File: src/rtl/imem_loader_pkg.sv
// Shared types and constants for the boot-time instruction memory loader.
package imem_loader_pkg;

  typedef enum logic [2:0] {
    ST_IDLE,
    ST_HDR,
    ST_LOAD,
    ST_CHECK,
    ST_DONE,
    ST_ERROR
  } loader_state_t;

  localparam int HDR_BYTES      = 4;
  localparam int CHECKSUM_WIDTH = 8;

endpackage

File: src/rtl/imem_loader_checksum.sv
// Modulo-256 payload sum and compare, used only when LOADER_CHECKSUM_EN is defined.
module loader_checksum
  import imem_loader_pkg::*;
(
  input  logic                      clk,
  input  logic                      rst_n,
  input  logic                      clear,
  input  logic                      add_en,
  input  logic [CHECKSUM_WIDTH-1:0] data,
  output logic                      match
);

  logic [CHECKSUM_WIDTH-1:0] acc_q;
  logic [CHECKSUM_WIDTH-1:0] acc_d;

  always_comb begin
    acc_d = acc_q;
    if (clear) begin
      acc_d = '0;
    end else if (add_en) begin
      acc_d = acc_q + data;
    end
  end

  always_ff @(posedge clk or negedge rst_n) begin
    if (!rst_n) begin
      acc_q <= '0;
    end else begin
      acc_q <= acc_d;
    end
  end

  // Compared against the byte currently on the stream, i.e. the checksum beat.
  assign match = (data == acc_q);

endmodule

File: src/rtl/imem_loader.sv
// Streams a length-prefixed byte image into instruction memory while stalling the core.
// Optional macro LOADER_CHECKSUM_EN adds a trailing modulo-256 checksum byte.
module imem_loader
  import imem_loader_pkg::*;
#(
  parameter int ADDRESS_WIDTH = 32,
  parameter int DATA_WIDTH    = 8,
  parameter int MEM_BYTES     = 4096
) (
  input  logic                     clk,
  input  logic                     rst_n,
  input  logic                     start,
  input  logic                     s_valid,
  input  logic [DATA_WIDTH-1:0]    s_data,
  output logic                     s_ready,
  output logic                     mem_we,
  output logic [ADDRESS_WIDTH-1:0] mem_addr,
  output logic [DATA_WIDTH-1:0]    mem_wdata,
  output logic                     busy,
  output logic                     done,
  output logic                     error,
  output logic                     checksum_ok,
  output loader_state_t            dbg_state
);

  localparam logic [ADDRESS_WIDTH-1:0] ONE       = 1;
  localparam logic [ADDRESS_WIDTH-1:0] HDR_LAST  = ADDRESS_WIDTH'(HDR_BYTES - 1);
  localparam logic [ADDRESS_WIDTH-1:0] MEM_LIMIT = ADDRESS_WIDTH'(MEM_BYTES);
`ifdef LOADER_CHECKSUM_EN
  localparam loader_state_t PAYLOAD_END = ST_CHECK;
`else
  localparam loader_state_t PAYLOAD_END = ST_DONE;
`endif

  loader_state_t            state_q, state_d;
  logic [ADDRESS_WIDTH-1:0] cnt_q, cnt_d;
  logic [ADDRESS_WIDTH-1:0] len_q, len_d;
  logic                     mem_we_q, mem_we_d;
  logic [ADDRESS_WIDTH-1:0] mem_addr_q, mem_addr_d;
  logic [DATA_WIDTH-1:0]    mem_wdata_q, mem_wdata_d;
  logic [ADDRESS_WIDTH-1:0] hdr_len;
  logic                     xfer;

  // Handshake: a byte moves on any cycle with s_valid && s_ready; s_ready depends
  // only on the registered state, never on s_valid, and s_valid may drop at will.
  assign s_ready = (state_q == ST_HDR) || (state_q == ST_LOAD) || (state_q == ST_CHECK);
  assign xfer    = s_valid && s_ready;
  assign hdr_len = {len_q[ADDRESS_WIDTH-DATA_WIDTH-1:0], s_data};

`ifdef LOADER_CHECKSUM_EN
  logic sum_clear;
  logic sum_add;
  logic sum_match;

  loader_checksum u_checksum (
    .clk    (clk),
    .rst_n  (rst_n),
    .clear  (sum_clear),
    .add_en (sum_add),
    .data   (s_data[CHECKSUM_WIDTH-1:0]),
    .match  (sum_match)
  );

  assign sum_clear = (state_q == ST_IDLE || state_q == ST_DONE) && start;
  assign sum_add   = xfer && (state_q == ST_LOAD);
`endif

  always_comb begin
    state_d     = state_q;
    cnt_d       = cnt_q;
    len_d       = len_q;
    mem_we_d    = 1'b0;
    mem_addr_d  = mem_addr_q;
    mem_wdata_d = mem_wdata_q;
    unique case (state_q)
      ST_IDLE, ST_DONE: begin
        if (start) begin
          state_d = ST_HDR;
          cnt_d   = '0;
          len_d   = '0;
        end
      end
      ST_HDR: begin
        if (xfer) begin
          len_d = hdr_len;
          if (cnt_q == HDR_LAST) begin
            cnt_d = '0;
            // Full-width compare, so oversize headers never wrap into range.
            if (hdr_len > MEM_LIMIT) begin
              state_d = ST_ERROR;
            end else if (hdr_len == '0) begin
              state_d = PAYLOAD_END;
            end else begin
              state_d = ST_LOAD;
            end
          end else begin
            cnt_d = cnt_q + ONE;
          end
        end
      end
      ST_LOAD: begin
        if (xfer) begin
          mem_we_d    = 1'b1;
          mem_addr_d  = cnt_q;
          mem_wdata_d = s_data;
          cnt_d       = cnt_q + ONE;
          if (cnt_q == len_q - ONE) begin
            state_d = PAYLOAD_END;
          end
        end
      end
`ifdef LOADER_CHECKSUM_EN
      ST_CHECK: begin
        if (xfer) begin
          state_d = sum_match ? ST_DONE : ST_ERROR;
        end
      end
`endif
      ST_ERROR: begin
        state_d = ST_ERROR;
      end
      default: begin
        state_d = ST_IDLE;
      end
    endcase
  end

  always_ff @(posedge clk or negedge rst_n) begin
    if (!rst_n) begin
      state_q     <= ST_IDLE;
      cnt_q       <= '0;
      len_q       <= '0;
      mem_we_q    <= 1'b0;
      mem_addr_q  <= '0;
      mem_wdata_q <= '0;
    end else begin
      state_q     <= state_d;
      cnt_q       <= cnt_d;
      len_q       <= len_d;
      mem_we_q    <= mem_we_d;
      mem_addr_q  <= mem_addr_d;
      mem_wdata_q <= mem_wdata_d;
    end
  end

  assign mem_we      = mem_we_q;
  assign mem_addr    = mem_addr_q;
  assign mem_wdata   = mem_wdata_q;
  assign busy        = s_ready;
  assign done        = (state_q == ST_DONE);
  assign error       = (state_q == ST_ERROR);
  // DONE is reachable only through a matching checksum when one is required.
  assign checksum_ok = (state_q == ST_DONE);
  assign dbg_state   = state_q;

endmodule

File: config.mk
export PLATFORM = ihp-sg13g2
export DESIGN_NAME = imem_loader
export DESIGN_NICKNAME = d
export VERILOG_FILES = /design/src/rtl/imem_loader_pkg.sv /design/src/rtl/imem_loader_checksum.sv /design/src/rtl/imem_loader.sv
export SDC_FILE = /design/constraint.sdc
export NUM_CORES = 1
export LEC_CHECK = 0
export ABC_AREA = 1
export BUFFER_PORTS_ARGS = -buffer_cell sg13g2_buf_2
export CORE_ASPECT_RATIO = 1.75
export CORE_MARGIN = 17
export CORE_UTILIZATION = 35
export DETAILED_ROUTE_END_ITERATION = 7
export SYNTH_ARGS = -nofsm -noshare
export SYNTH_HDL_FRONTEND = slang
export SYNTH_HIERARCHICAL = 1
export SYNTH_SLANG_ARGS = --single-unit
File: constraint.sdc
create_clock -name clk -period 2.85 [get_ports clk]
set_clock_uncertainty 0.05 [all_clocks]
set_input_delay 0.57 -clock clk [delete_from_list [all_inputs] [get_ports clk]]
set_output_delay 0.57 -clock clk [all_outputs]
set_load 0.03 [all_outputs]
* After elaboration in Yosys (flattened, before gate mapping)
Index checks and enable logic that the tools add are counted.
** Operators by class
- Add/subtract/negate cells :: 2
- $mul :: 0
- Div/mod/pow operators :: 0
- $lt $le $gt $ge :: 1
- Equal/unequal tests :: 12
- Shift-type cells :: 0
- Muxes and demuxes :: 17
- Bitwise operators :: 0
- Reductions and logical operators :: 12
** Operators by type and width (number)
- $mux 32 :: 5
- $pmux 32 s3 :: 1
- $pmux 32 s2 :: 1
- $add 32x1->32 const B :: 1
- $eq 32x2->1 const B :: 1
- $eq 32x32->1 :: 1
- $gt 32x13->1 const B :: 1
- $logic_not 32->1 :: 1
- $sub 32x1->32 const B :: 1
- $mux 3 :: 7
- $pmux 3 s4 :: 1
- $eq 3x2->1 const B :: 2
- $eq 3x3->1 const B :: 2
- $ne 2x2->1 const B :: 3
- $reduce_and 5->1 :: 1
- $ne 2x1->1 const B :: 2
- $reduce_and 4->1 :: 1
- $eq 3x1->1 const B :: 1
- $logic_not 3->1 :: 1
- $reduce_and 3->1 :: 1
- $reduce_bool 3->1 :: 1
- $logic_or 1x1->1 :: 2
- $mux 1 :: 2
- $reduce_and 2->1 :: 1
- other kinds (3) :: 3
** Word-level totals
- Flip-flop bits (word level) :: 108
- Bits in latches :: 0
- RAM bits :: 0
- Memory bits (read-only) :: 0
- Output and inout port bits :: 49
- Logic and storage cells :: 50
- Memories :: 0

* Longest topological paths before layout
Gate-level depths: netlist of the first run.
- Depth in word-level cells :: 6
- Depth in mapped cells :: 24
- Depth with buffers taken out :: 23

* Worst setup path before layout of the first run
No wires, ideal clock.
- Kind :: register to register
- Start :: register state_q[1] (netlist: dbg_state[1])
- End :: register cnt_q[11]
- Library setup time :: 0.138 ns
- Arrival time :: 2.312 ns
- Data required time :: 2.662 ns
- Slack :: 0.350 ns
- Stages on the path, launching flop included :: 23
- Buffers on the path :: 0
- Clock period less this slack :: 2.500 ns
- Cells stage by stage :: dfrbpq_1 > nor2_1 > nor2_1 > nand2_1 > a22oi_1 > nand2_2 > inv_4 > nor2_1 > nor2_1 > nand2_1 > nor2_1 > inv_1 > nor2_1 > inv_1 > nor2_1 > inv_1 > nor3_1 > inv_1 > nor2_1 > nand2_1 > nor2_1 > inv_1 > a221oi_1
** On the way
- Cells in the longest elaborated chain, start to end :: 6
- Elaborated cells between the ends (all ways) :: 15
- Those cells by class :: eq/ne: 7; mux: 1; reduce/logical: 7
** Ends and longest elaborated chain
- start: declaration :: line imem_loader.sv:35 : loader_state_t state_q, state_d;
- start signal: assignment :: line imem_loader.sv:137 : state_q <= state_d;
- $eq 3x1->1 / $eq 3x2->1 (equally long branches) :: line imem_loader.sv:46 : assign s_ready = (state_q == ST_HDR) || (state_q == ST_LOAD) || (state_q == ST_CHECK);
- $logic_or 1x1->1 :: line imem_loader.sv:46
- $logic_or 1x1->1 (*) :: line imem_loader.sv:46
- named net busy :: line imem_loader.sv:19 : output logic busy,
- $logic_and 1x1->1 (*) :: line imem_loader.sv:47 : assign xfer = s_valid && s_ready;
- $ne 2x2->1 (no source line)
- $reduce_and 4->1 (no source line) (*)
- end signal: assignment :: line imem_loader.sv:138 : cnt_q <= cnt_d;
- end: declaration :: line imem_loader.sv:36 : logic [ADDRESS_WIDTH-1:0] cnt_q, cnt_d;
The timed path passes the listed nets; every way through them passes the cells marked *.
A chain may end at the register's enable or synchronous reset.

* Worst setup path after layout of the first run
- Start :: register cnt_q[4]
- End :: register cnt_q[31]
** On the way
- Cells in the longest elaborated chain, start to end :: 4
- Elaborated cells between the ends (all ways) :: 6
- Those cells by class :: add/sub: 1; eq/ne: 1; mux: 4
** Ends and longest elaborated chain
- $add 32x1->32 / $eq 32x2->1 (equally long branches) :: line imem_loader.sv:97, imem_loader.sv:106, imem_loader.sv:86
- $mux 32 :: line imem_loader.sv:86 : if (cnt_q == HDR_LAST) begin
- $mux 32 :: line imem_loader.sv:84 : if (xfer) begin
- $pmux 32 s3 (*) :: line imem_loader.sv:75 : unique case (state_q)
Every way passes the cells marked *; elsewhere a longest branch is shown, timed or not. The select of a mux whose other input is x is not followed.

==> key figures, run 1 <==
Place
  • Post-detail-place hpwl: 16.4 mm
  • IO Port Bufs: 60
  • Place WS: 0.0627 ns
  • Gpl congestion: 0.484
  • Area after DPL: 11000 µm²

Clocking
  • Clock sinks: 108
  • CTS H-tree depth: 4
  • Later-pin clock latency in the skew report: 0.30 ns
  • Clk buf depth: 2
  • CTS tree: done
  • Root Driver: buf_8
  • CTS Buf Count: 17
  • Clk pin slew, worst setup/hold paths: 0.03 ns
  • Cts hold-fix bufs: 0

Worst setup path
  • Most common cell on crit path: nand3_1
  • Critical path's slowest cell: nor4_2
  • R2r setup slk: 0.23 ns
  • CP startpoint kind: flip-flop
  • Worst path required time: 2.97 ns
  • CP endpoint kind: flip-flop
  • Crit Path Max Fanout: 4
  • Crit path DAT: 2.74 ns
  • Crit path cell chain: inv_1 -> nor4_2 -> nand3_1 -> nor3_2 -> nand3_1 -> nand2b_2 -> nand3b_1 -> nor4_2 -> nand2_2 -> nor2_2 -> nand4_1 -> nand3b_1 -> nor2_2 -> nand3_1 -> nand2_1 -> nor2b_1
  • Worst path max stage delay: 0.22 ns
  • Buffers & Inverters on Critical Path: 1
  • Crit Path Category: reg2reg
  • Largest delay share family, worst path: simple AND/OR/NAND/NOR gates

Routing
  • DRC: 0
  • DR vias/cell: 6.04
  • WL per Instance: 25.4 µm
  • Antenna Nets Post-Route: 0
  • Wire length on Metal4: 855 µm
  • Detailed router's first-iteration violation count: 253
  • Metal2 wire length: 11.9 mm
  • First-pass detailed-route iteration total: 4
  • Metal3 wire len: 7.87 mm
  • Vias: 4901
  • WL final: 20.6 mm

Timing
  • Slew margin rel.: 0.855
  • Fmax: 0.382 GHz
  • PnR worst setup slack: 0.230 ns
  • Worst-margin pin slew: 0.364 ns
  • Post-Route Setup TNS: 0 ns
  • Final Setup Violations: 0
  • Hold violation total from the final report: 0
  • Tcrit/Tclk final: 0.919
  • Pins Over Slew Limit: 0
  • Max-fanout violation count: 1
  • Tmin final: 2.62 ns

Floorplanning
  • Row count: 59
  • Chip width: 164 µm
  • Die H: 261 µm
  • Die area: 42800 µm²
  • N_taps: 0
  • I/O pins: 61
  • Initial Util: 0.359
  • Core box area: 28800 µm²

Cells and area
  • Final core occ: 0.414
  • Commonest cells after routing, fill and taps aside: nand2_1 (110), dfrbpq_1 (107), o21ai_1 (99), inv_1 (95), nand3_1 (76)
  • FILL cells: 1841
  • Area growth, synth to finish: 15.4%
  • Share of layout cells above drive strength 1: 0.129
  • Most common cell after layout, fill and taps aside: nand2_1
  • Layout Nets: 822
  • N_diodes: 0
  • Final Instance Area: 11900 µm²

Min path
  • HP Class: reg2reg

GRT
  • Initial antenna violation count: 0
  • Total GRT Usage: 0.0665
  • Remaining Overflow, GRT: 0
  • First-pass GRT wire length: 32.1 mm
  • Largest net degree at the start of global routing: 17
  • Vias in the first global route: 4910

Power
  • Cell area power density: 500 nW/µm²
  • Max VDD drop: 20.2 mV
  • Leakage: 1110 nW

Job
  • Max_cap viols: 0

Yosys
  • Mapped cell area: 10300 µm²
  • Syn nets: 710
  • Average cell area after synthesis: 14.8 µm²
  • Yosys Warn Count: 3
  • Netlist cell types: 28
  • Top area cells in the synthesized netlist: dfrbpq_1 (51%), o21ai_1 (8.7%), nand2_1 (7.8%)
  • Yosys top cell by area: dfrbpq_1
  • Syn Inst Count: 698
  • Register area share after synthesis: 0.512
  • Yosys top cell area share: 0.512
  • Flop and latch count out of synthesis: 108

Run status
  • Violated checks: max-fanout violations
  • Status: finished with violations
report_power, final:
part,internal [mW],switching [mW]
sequential,2.38,0.122
clock,0.845,0.431
combinational,0.822,1.35
total,4.05,1.91
cells by family after synthesis:
kind of cell | share of synthesized area
buf+inv | 0.0738
simple gates | 0.252
flops | 0.512
mux | 0.00176
xor+xnor | 0.0464
compound gates | 0.114
path summary, 6_finish.rpt:
kind | startpoint | end | depth (start not counted)
setup / recovery | cnt_q[4] | cnt_q[31] | 16
hold / removal | mem_addr[21] | mem_addr[21] | 2
setup reg to reg | cnt_q[4] | cnt_q[31] | 16
hold reg to reg | mem_addr[21] | mem_addr[21] | 2
max in group asynchronous | rst_n | mem_wdata[0] | 4
min in group asynchronous | rst_n | mem_addr[7] | 1
area by class of cell:
type | instances | area (µm²) | share of cell area
Inverter | 92 | 506 | 0.0425
Sequential cell | 108 | 5290 | 0.444
Timing Repair Buffer | 126 | 1030 | 0.0865
Clock inverter | 4 | 21.8 | 0.00183
Clock buffer | 17 | 749 | 0.0629
Multi-Input combinational cell | 465 | 4320 | 0.362
worst reg2reg max path, stage delays in order (launching register included):
cell	delay (ns)
dfrbpq_1	0.20
inv_1	0.10
nor4_2	0.16
nand3_1	0.17
nor3_2	0.10
nand3_1	0.14
nand2b_2	0.15
nand3b_1	0.18
nor4_2	0.22
nand2_2	0.09
nor2_2	0.11
nand4_1	0.22
nand3b_1	0.21
nor2_2	0.10
nand3_1	0.10
nand2_1	0.05
nor2b_1	0.12
state kept, by name, indices dropped and copies added (netlist names):
signal	count
dbg_state	3
mem_addr	32
cnt_q	32
mem_we	1
len_q	32
mem_wdata	8
synthesized netlist by cell type:
master	number
dfrbpq_1	108
nand2b_1	4
nand2_1	111
buf_1	30
and2_1	2
nor3_1	14
nand2_2	7
buf_4	2
nor2_2	3
nand3b_1	5
a21oi_1	15
buf_2	1
nor4_2	1
nor3_2	4
nor2_1	51
inv_4	1
xnor2_1	31
o21ai_1	99
nor2b_1	5
nand4_1	11
a221oi_1	3
a22oi_1	4
a21o_1	4
nor4_1	12
nand3_1	76
xor2_1	2
inv_1	91
mux2_1	1
through the flow:
step	std cells	power, mW	hold slack (ns)
final	812	5.96	0.236
after global routing	812	6.31	0.249
after CTS	800	5.97	0.238
after global placement	779	4.67	0.227
after detailed placement	779	4.68	0.230
after floorplan	698	4.15	0.222
repair_timing:
action | 4_1_cts | 5_1_grt
setup buffers | 0 | 12
gates resized for setup | 0 | 8
endpoints found under the setup margin | 0 | 4
hold endpoints to repair | 0 | 0
layer usage:
metal | vias up | share of wire | global-route usage
Metal1 | 2618 | - | -
Metal2 | 2177 | 0.58 | 0.179
Metal3 | 104 | 0.38 | 0.0941
Metal4 | 2 | 0.041 | 0.000412
Metal5 | - | 0.0012 | 0
No activity file was read; power rests on OpenSTA's default activity.
==> run 2: changes to the inputs <==
--- a/config.mk
+++ b/config.mk
@@ -5,7 +5,7 @@
 export SDC_FILE = /design/constraint.sdc
 export NUM_CORES = 1
 export LEC_CHECK = 0
-export ABC_AREA = 1
+export ABC_AREA = 0
 export BUFFER_PORTS_ARGS = -buffer_cell sg13g2_buf_2
 export CORE_ASPECT_RATIO = 1.75
 export CORE_MARGIN = 17
==> run 2 against run 1 <==
The flow still finishes with violations (max-fanout violations). Routed wire length up 12%. Sequential cell count unchanged. Maximum frequency up 18%. Sequential share of layout area down 1.9 points. First-iteration DRC count up 42%. Synthesized area up 9.5%. Register-to-register slack better by 0.40 ns. Design area up 4.6%.
==> key figures, run 2 <==
Run status
  • Status: finished with violations (unchanged)
  • Violated checks: max-fanout violations (unchanged)

Worst setup path
  • Worst path max stage delay: 0.42 ns (was 0.22 ns)
  • Launch point of the worst path: cnt_q[1] (was cnt_q[4])
  • Crit path DAT: 2.36 ns (was 2.74 ns)
  • RR Startpoint: cnt_q[1] (was cnt_q[4])
  • Critical path's slowest cell: nand4_1 (was nor4_2)
  • Most common cell on crit path: nand4_1 (was nand3_1)
  • Crit Path Category: reg2reg (unchanged)
  • CP endpoint kind: flip-flop (unchanged)
  • Crit path cell chain: nand4_1 -> nor4_2 -> nand4_1 -> nor2_1 -> nand3_1 -> nor3_1 -> mux2_1 -> inv_1 (was inv_1 -> nor4_2 -> nand3_1 -> nor3_2 -> nand3_1 -> nand2b_2 -> nand3b_1 -> nor4_2 -> nand2_2 -> nor2_2 -> nand4_1 -> nand3b_1 -> nor2_2 -> nand3_1 -> nand2_1 -> nor2b_1)
  • Worst path required time: 2.99 ns (was 2.97 ns)
  • CP startpoint kind: flip-flop (unchanged)
  • Crit Path Max Fanout: 8 (was 4)

Clocking
  • Setup bufs post-CTS: 0 (unchanged)
  • Clk pin slew, worst setup/hold paths: 0.03 ns (about the same)
  • Root Driver: buf_8 (unchanged)
  • CTS H-tree depth: 4 (unchanged)
  • Cts hold-fix bufs: 0 (unchanged)
  • Clock sinks: 108 (unchanged)
  • Later-pin clock latency in the skew report: 0.30 ns (about the same)
  • Cts repair resizes: 0 (unchanged)
  • CTS tree: done (unchanged)
  • CTS Buf Count: 17 (unchanged)
  • Clk buf depth: 2 (unchanged)

Timing
  • Pins Over Slew Limit: 0 (unchanged)
  • Post-Route Setup TNS: 0 ns (unchanged)
  • Hold violation total from the final report: 0 (unchanged)
  • PnR worst setup slack: 0.631 ns (was 0.230 ns)
  • Worst-margin pin slew: 0.421 ns (was 0.364 ns)
  • WHS: 0.234 ns (was 0.236 ns)
  • Tmin final: 2.22 ns (was 2.62 ns)
  • Tcrit/Tclk final: 0.778 (was 0.919)
  • RSZ-0062 raised after global routing: false
  • Fmax: 0.451 GHz (was 0.382 GHz)
  • Max-fanout violation count: 1 (unchanged)
  • Slew margin rel.: 0.832 (was 0.855)
  • Final Setup Violations: 0 (unchanged)

Cells and area
  • Area growth, synth to finish: 10.2% (was 15.4%)
  • Share of layout cells above drive strength 1: 0.117 (was 0.129)
  • N_diodes: 0 (unchanged)
  • Layout Nets: 779 (was 822)
  • Final Instance Area: 12500 µm² (was 11900 µm²)
  • Most common cell after layout, fill and taps aside: dfrbpq_1 (was nand2_1)
  • Commonest cells after routing, fill and taps aside: dfrbpq_1 (108), nand2_1 (104), o21ai_1 (77), buf_2 (63), buf_1 (61) (was nand2_1 (110), dfrbpq_1 (107), o21ai_1 (99), inv_1 (95), nand3_1 (76))

Floorplanning
  • Die H: 272 µm (was 261 µm)
  • Initial Util: 0.356 (was 0.359)
  • Die area: 46200 µm² (was 42800 µm²)
  • I/O pins: 61 (unchanged)
  • N_taps: 0 (unchanged)
  • Chip width: 170 µm (was 164 µm)
  • Core box area: 31700 µm² (was 28800 µm²)
  • Row count: 62 (was 59)

Routing
  • First-pass detailed-route iteration total: 5 (was 4)
  • Antenna Nets Post-Route: 0 (unchanged)
  • DR vias/cell: 6.87 (was 6.04)
  • DRC: 0 (unchanged)
  • Vias: 5284 (was 4901)
  • Metal2 wire length: 12.7 mm (was 11.9 mm)
  • Detailed router's first-iteration violation count: 358 (was 253)
  • Metal3 wire len: 8.94 mm (was 7.87 mm)
  • Wire length on Metal4: 1.56 mm (was 855 µm)
  • WL final: 23.2 mm (was 20.6 mm)
  • WL per Instance: 30.1 µm (was 25.4 µm)

Min path
  • HP Class: reg2reg (unchanged)
  • Min-delay src: mem_addr[8] (was mem_addr[21])

Power
  • Cell area power density: 437 nW/µm² (was 500 nW/µm²)
  • Sw Ratio: 0.293 (was 0.320)
  • Net Switching: 1.60 mW (was 1.91 mW)
  • Leakage: 1260 nW (was 1110 nW)
  • Pint: 3.84 mW (was 4.05 mW)
  • Clock share of power: 0.234 (was 0.214)
  • PnR Total Power: 5.44 mW (was 5.96 mW)
  • Logic pwr share: 0.309 (was 0.365)
  • Max VDD drop: 5.49 mV (was 20.2 mV)
  • Sequential Power Share: 0.457 (was 0.421)

Yosys
  • Most frequent cell after synthesis: dfrbpq_1 (was nand2_1)
  • Average cell area after synthesis: 16.1 µm² (was 14.8 µm²)
  • Syn nets: 716 (was 710)
  • Netlist cell types: 32 (was 28)
  • Top cells by count, synth: dfrbpq_1 (108), nand2_1 (104), o21ai_1 (77), buf_1 (66), mux2_1 (45) (was nand2_1 (111), dfrbpq_1 (108), o21ai_1 (99), inv_1 (91), nand3_1 (76))
  • Yosys top cell by area: dfrbpq_1 (unchanged)
  • Top area cells in the synthesized netlist: dfrbpq_1 (47%), mux2_1 (7.2%), nand2_1 (6.7%) (was dfrbpq_1 (51%), o21ai_1 (8.7%), nand2_1 (7.8%))
  • Mapped cell area: 11300 µm² (was 10300 µm²)
  • Ys flop type: dfrbpq_1 (unchanged)
  • Yosys Warn Count: 3 (unchanged)
  • Yosys top cell area share: 0.468 (was 0.512)
  • Flop and latch count out of synthesis: 108 (unchanged)
  • Syn Inst Count: 704 (was 698)
  • Register area share after synthesis: 0.468 (was 0.512)

GRT
  • Initial antenna violation count: 0 (unchanged)
  • Remaining Overflow, GRT: 0 (unchanged)
  • Total GRT Usage: 0.0693 (was 0.0665)
  • Largest net degree at the start of global routing: 17 (unchanged)
  • First-pass GRT wire length: 35.7 mm (was 32.1 mm)
  • Vias in the first global route: 5095 (was 4910)

Place
  • Area after DPL: 11700 µm² (was 11000 µm²)
  • IO Port Bufs: 60 (unchanged)
  • Place WS: 0.691 ns (was 0.0627 ns)
  • Post-detail-place hpwl: 18.5 mm (was 16.4 mm)
  • Gpl congestion: 0.507 (was 0.484)

Job
  • Max_cap viols: 0 (unchanged)
[run 2: kinds of logic after synthesis]
group                  count (synthesis)  synth area share
flip-flops                           108             0.468
XOR/XNOR                              41            0.0526
AO/OA/AOI/OAI                        116            0.0988
buffers and inverters                 96            0.0637
AND/OR/NAND/NOR                      298             0.245
multiplexers                          45            0.0722
[run 2: path summary, 6_finish.rpt]
path,slack [ns],depth (start not counted),to
setup / recovery,0.63,8,cnt_q[29]
hold / removal,0.23,2,mem_addr[8]
setup reg to reg,0.63,8,cnt_q[29]
hold reg to reg,0.23,2,mem_addr[8]
max in group asynchronous,1.62,4,len_q[2]
min in group asynchronous,0.45,1,cnt_q[22]
[run 2: critical path, delay by kind of cell, from the launching register on]
family / cells / cell delay (ns)
AND/OR/NAND/NOR: 6 / 1.54
multiplexers: 1 / 0.19
buffers and inverters: 1 / 0.03
flip-flops: 1 / 0.31
[run 2: stage by stage]
| stage | utilization | cells |
|---|---|---|
| after floorplan | - | 704 |
| after global placement | 0.368 | 748 |
| after detailed placement | 0.368 | 748 |
| after CTS | 0.393 | 769 |
| after global routing | 0.393 | 769 |
| final | 0.393 | 769 |
[run 2: layout make-up]
cell class / count / area [µm²]
inverters: 16 / 87.1
fillers: 1995 / 19300
multi-input cells: 500 / 5300
repair buffers: 124 / 1010
clock inverters: 4 / 21.8
clock buffers: 17 / 749
flip-flops and latches: 108 / 5290
[run 2: metal layers]
| metal | vias to the layer above | global-route usage | share of wire |
|---|---|---|---|
| Metal5 | - | 0 | 0.00060 |
| Metal4 | 2 | 0.00224 | 0.067 |
| Metal3 | 193 | 0.0927 | 0.39 |
| Metal2 | 2456 | 0.194 | 0.55 |
| Metal1 | 2633 | - | - |
[run 2: power by group through the flow]
stage	Combinational (mW)	Clock (mW)	Sequential [mW]
6_report	1.68	1.27	2.49
5_1_grt	1.87	1.35	2.51
4_1_cts	1.68	1.30	2.49
3_5_place_dp	1.67	0	2.51
3_3_place_gp	1.67	0	2.50
2_1_floorplan	1.31	0	2.46
==> run 3: changes to the inputs <==
==> constraint.sdc (replaced) <==
create_clock -name clk -period 2.25 [get_ports clk]
set_clock_uncertainty 0.05 [all_clocks]
set_input_delay 0.45 -clock clk [delete_from_list [all_inputs] [get_ports clk]]
set_output_delay 0.45 -clock clk [all_outputs]
set_load 0.03 [all_outputs]
==> run 3 against run 2 <==
Sequential cell count is the same. Clock power is 28% higher. Routed wire length rose by 2.0%. Non-clock buffer count grew 17. Design area grew 1.1%. The flow still finishes with violations (max-fanout violations). Via count up 1.2%. Die area is the same. Hold slack improved by 0.0011 ns. Largest cell class unchanged. Utilization is 0.45 points higher. Register-to-register slack worse by 0.49 ns. Worst setup slack got worse by 0.49 ns.
==> key figures, run 3 (synthesized netlist as in run 2, its figures left out) <==
GRT
  • Vias in the first global route: 5134 (was 5095)
  • Largest net degree at the start of global routing: 17 (unchanged)
  • Initial antenna violation count: 0 (unchanged)
  • First-pass GRT wire length: 36.3 mm (was 35.7 mm)
  • Total GRT Usage: 0.0705 (was 0.0693)
  • Remaining Overflow, GRT: 0 (unchanged)

Power
  • Net Switching: 2.07 mW (was 1.60 mW)
  • PnR Total Power: 6.97 mW (was 5.44 mW)
  • Logic pwr share: 0.321 (was 0.309)
  • Cell area power density: 553 nW/µm² (was 437 nW/µm²)
  • Clock share of power: 0.233 (was 0.234)
  • Leakage: 1250 nW (was 1260 nW)
  • Max VDD drop: 4.99 mV (was 5.49 mV)
  • Sw Ratio: 0.297 (was 0.293)
  • Pint: 4.90 mW (was 3.84 mW)
  • Sequential Power Share: 0.446 (was 0.457)

Routing
  • First-pass detailed-route iteration total: 4 (was 5)
  • WL final: 23.6 mm (was 23.2 mm)
  • Antenna Nets Post-Route: 0 (unchanged)
  • WL per Instance: 30.1 µm (about the same)
  • Vias: 5345 (was 5284)
  • DRC: 0 (unchanged)
  • Detailed router's first-iteration violation count: 300 (was 358)
  • DR vias/cell: 6.80 (was 6.87)

Timing
  • Pins Over Slew Limit: 0 (unchanged)
  • Max-fanout violation count: 1 (unchanged)
  • RSZ-0062 raised after global routing: false (unchanged)
  • Final Setup Violations: 0 (unchanged)
  • Post-Route Setup TNS: 0 ns (unchanged)
  • Worst-margin pin slew: 0.430 ns (was 0.421 ns)
  • Slew margin rel.: 0.829 (was 0.832)
  • Tcrit/Tclk final: 0.936 (was 0.778)
  • Hold violation total from the final report: 0 (unchanged)
  • Fmax: 0.475 GHz (was 0.451 GHz)
  • Tmin final: 2.11 ns (was 2.22 ns)

Cells and area
  • Commonest cells after routing, fill and taps aside: dfrbpq_1 (108), nand2_1 (104), o21ai_1 (77), buf_1 (74), buf_2 (65) (was dfrbpq_1 (108), nand2_1 (104), o21ai_1 (77), buf_2 (63), buf_1 (61))
  • Area growth, synth to finish: 11.4% (was 10.2%)
  • Most common cell after layout, fill and taps aside: dfrbpq_1 (unchanged)
  • Share of layout cells above drive strength 1: 0.120 (was 0.117)
  • N_diodes: 0 (unchanged)
  • Layout Nets: 796 (was 779)
  • Final core occ: 0.397 (was 0.393)
  • FILL cells: 2004 (was 1995)

Worst setup path
  • Crit path DAT: 2.24 ns (was 2.36 ns)
  • Crit Path Max Fanout: 8 (unchanged)
  • CP startpoint kind: flip-flop (unchanged)
  • Launch point of the worst path: len_q[1] (was cnt_q[1])
  • R2r setup slk: 0.14 ns (was 0.63 ns)
  • Cells on worst reg2reg path: 10 (was 8)
  • Setup crit end: dbg_state[1] (was cnt_q[29])
  • Worst r2r dst: dbg_state[1] (was cnt_q[29])
  • RR Startpoint: len_q[1] (was cnt_q[1])
  • Worst path required time: 2.39 ns (was 2.99 ns)
  • CP endpoint kind: flip-flop (unchanged)
  • Crit Path Category: reg2reg (unchanged)

Clocking
  • Clock sinks: 108 (unchanged)
  • Setup bufs post-CTS: 0 (unchanged)
  • CTS Buf Count: 17 (unchanged)
  • Cts repair resizes: 0 (unchanged)
  • Root Driver: buf_8 (unchanged)
  • CTS H-tree depth: 4 (unchanged)
  • Cts hold-fix bufs: 0 (unchanged)
  • CTS tree: done (unchanged)
  • Clk buf depth: 2 (unchanged)
  • Clk pin slew, worst setup/hold paths: 0.03 ns (about the same)
  • Later-pin clock latency in the skew report: 0.30 ns (about the same)

Floorplanning
  • Row count: 62 (unchanged)
  • Chip width: 170 µm (unchanged)
  • Initial Util: 0.356 (unchanged)
  • I/O pins: 61 (unchanged)
  • Die area: 46200 µm² (unchanged)
  • Die H: 272 µm (unchanged)
  • Core box area: 31700 µm² (unchanged)
  • N_taps: 0 (unchanged)

Place
  • Post-detail-place hpwl: 18.9 mm (was 18.5 mm)
  • IO Port Bufs: 60 (unchanged)
  • Gpl congestion: 0.506 (was 0.507)

Run status
  • Status: finished with violations (unchanged)
  • Violated checks: max-fanout violations (unchanged)

Job
  • Max_cap viols: 0 (unchanged)

Min path
  • Hold depth: 2 (unchanged)
  • HP Class: reg2reg (unchanged)
-- run 3: changes by cell type in the layout (fill, tap and decap cells not counted) --
cell,change
buf_1,+13
buf_2,+2
buf_4,+2
-- run 3: layout make-up --
class / instances / area (µm²) / area share
multi-input cells: 500 / 5300 / 0.420
flip-flops and latches: 108 / 5290 / 0.420
repair buffers: 141 / 1160 / 0.0917
clock buffers: 17 / 749 / 0.0595
inverters: 16 / 87.1 / 0.00691
clock inverters: 4 / 21.8 / 0.00173
-- run 3: power by group through the flow --
stage          combinational [mW]  clock, mW  sequential (mW)
2_1_floorplan                1.66          0             3.11
3_3_place_gp                 2.20          0             3.13
3_5_place_dp                 2.22          0             3.13
4_1_cts                      2.22       1.65             3.11
5_1_grt                      2.45       1.71             3.13
6_report                     2.24       1.62             3.11
-- run 3: stage by stage --
step / area, µm² / hold slack [ns] / instances / setup WS [ns]
2_1_floorplan: 11300 / 0.220 / 704 / 0.513
3_3_place_gp: 11800 / 0.222 / 765 / 0.262
3_5_place_dp: 11800 / 0.228 / 765 / 0.222
4_1_cts: 12600 / 0.236 / 786 / 0.174
5_1_grt: 12600 / 0.273 / 786 / 0.00896
6_report: 12600 / 0.235 / 786 / 0.144
-- run 3: how the worst min path moves through the flow --
stage	startpoint	to	slack, ns
5_1_grt	s_data[2]	len_q[2]	0.27
3_5_place_dp	mem_addr[8]	mem_addr[8]	0.23
6_report	mem_addr[13]	mem_addr[13]	0.24
2_1_floorplan	len_q[31]	len_q[31]	0.22
3_3_place_gp	mem_addr[8]	mem_addr[8]	0.22
4_1_cts	mem_addr[8]	mem_addr[8]	0.24
-- run 3: critical path, stage by stage (launching register included) --
cell and delay [ns]:
dfrbpq_1 0.24, nor4_2 0.34, buf_1 0.18, buf_1 0.18
and3_2 0.20, xor2_1 0.11, a221oi_1 0.08, a221oi_1 0.12
nand4_1 0.17, o21ai_1 0.14, mux2_1 0.18
-- run 3: metal layers --
| layer | vias to the layer above | wire length [µm] | GRT usage |
|---|---|---|---|
| Metal4 | 0 | 1650 | 0.00360 |
| Metal2 | 2470 | 13100 | 0.199 |
| Metal3 | 202 | 8880 | 0.0918 |
| Metal5 | - | 0 | 0 |
| Metal1 | 2673 | - | - |
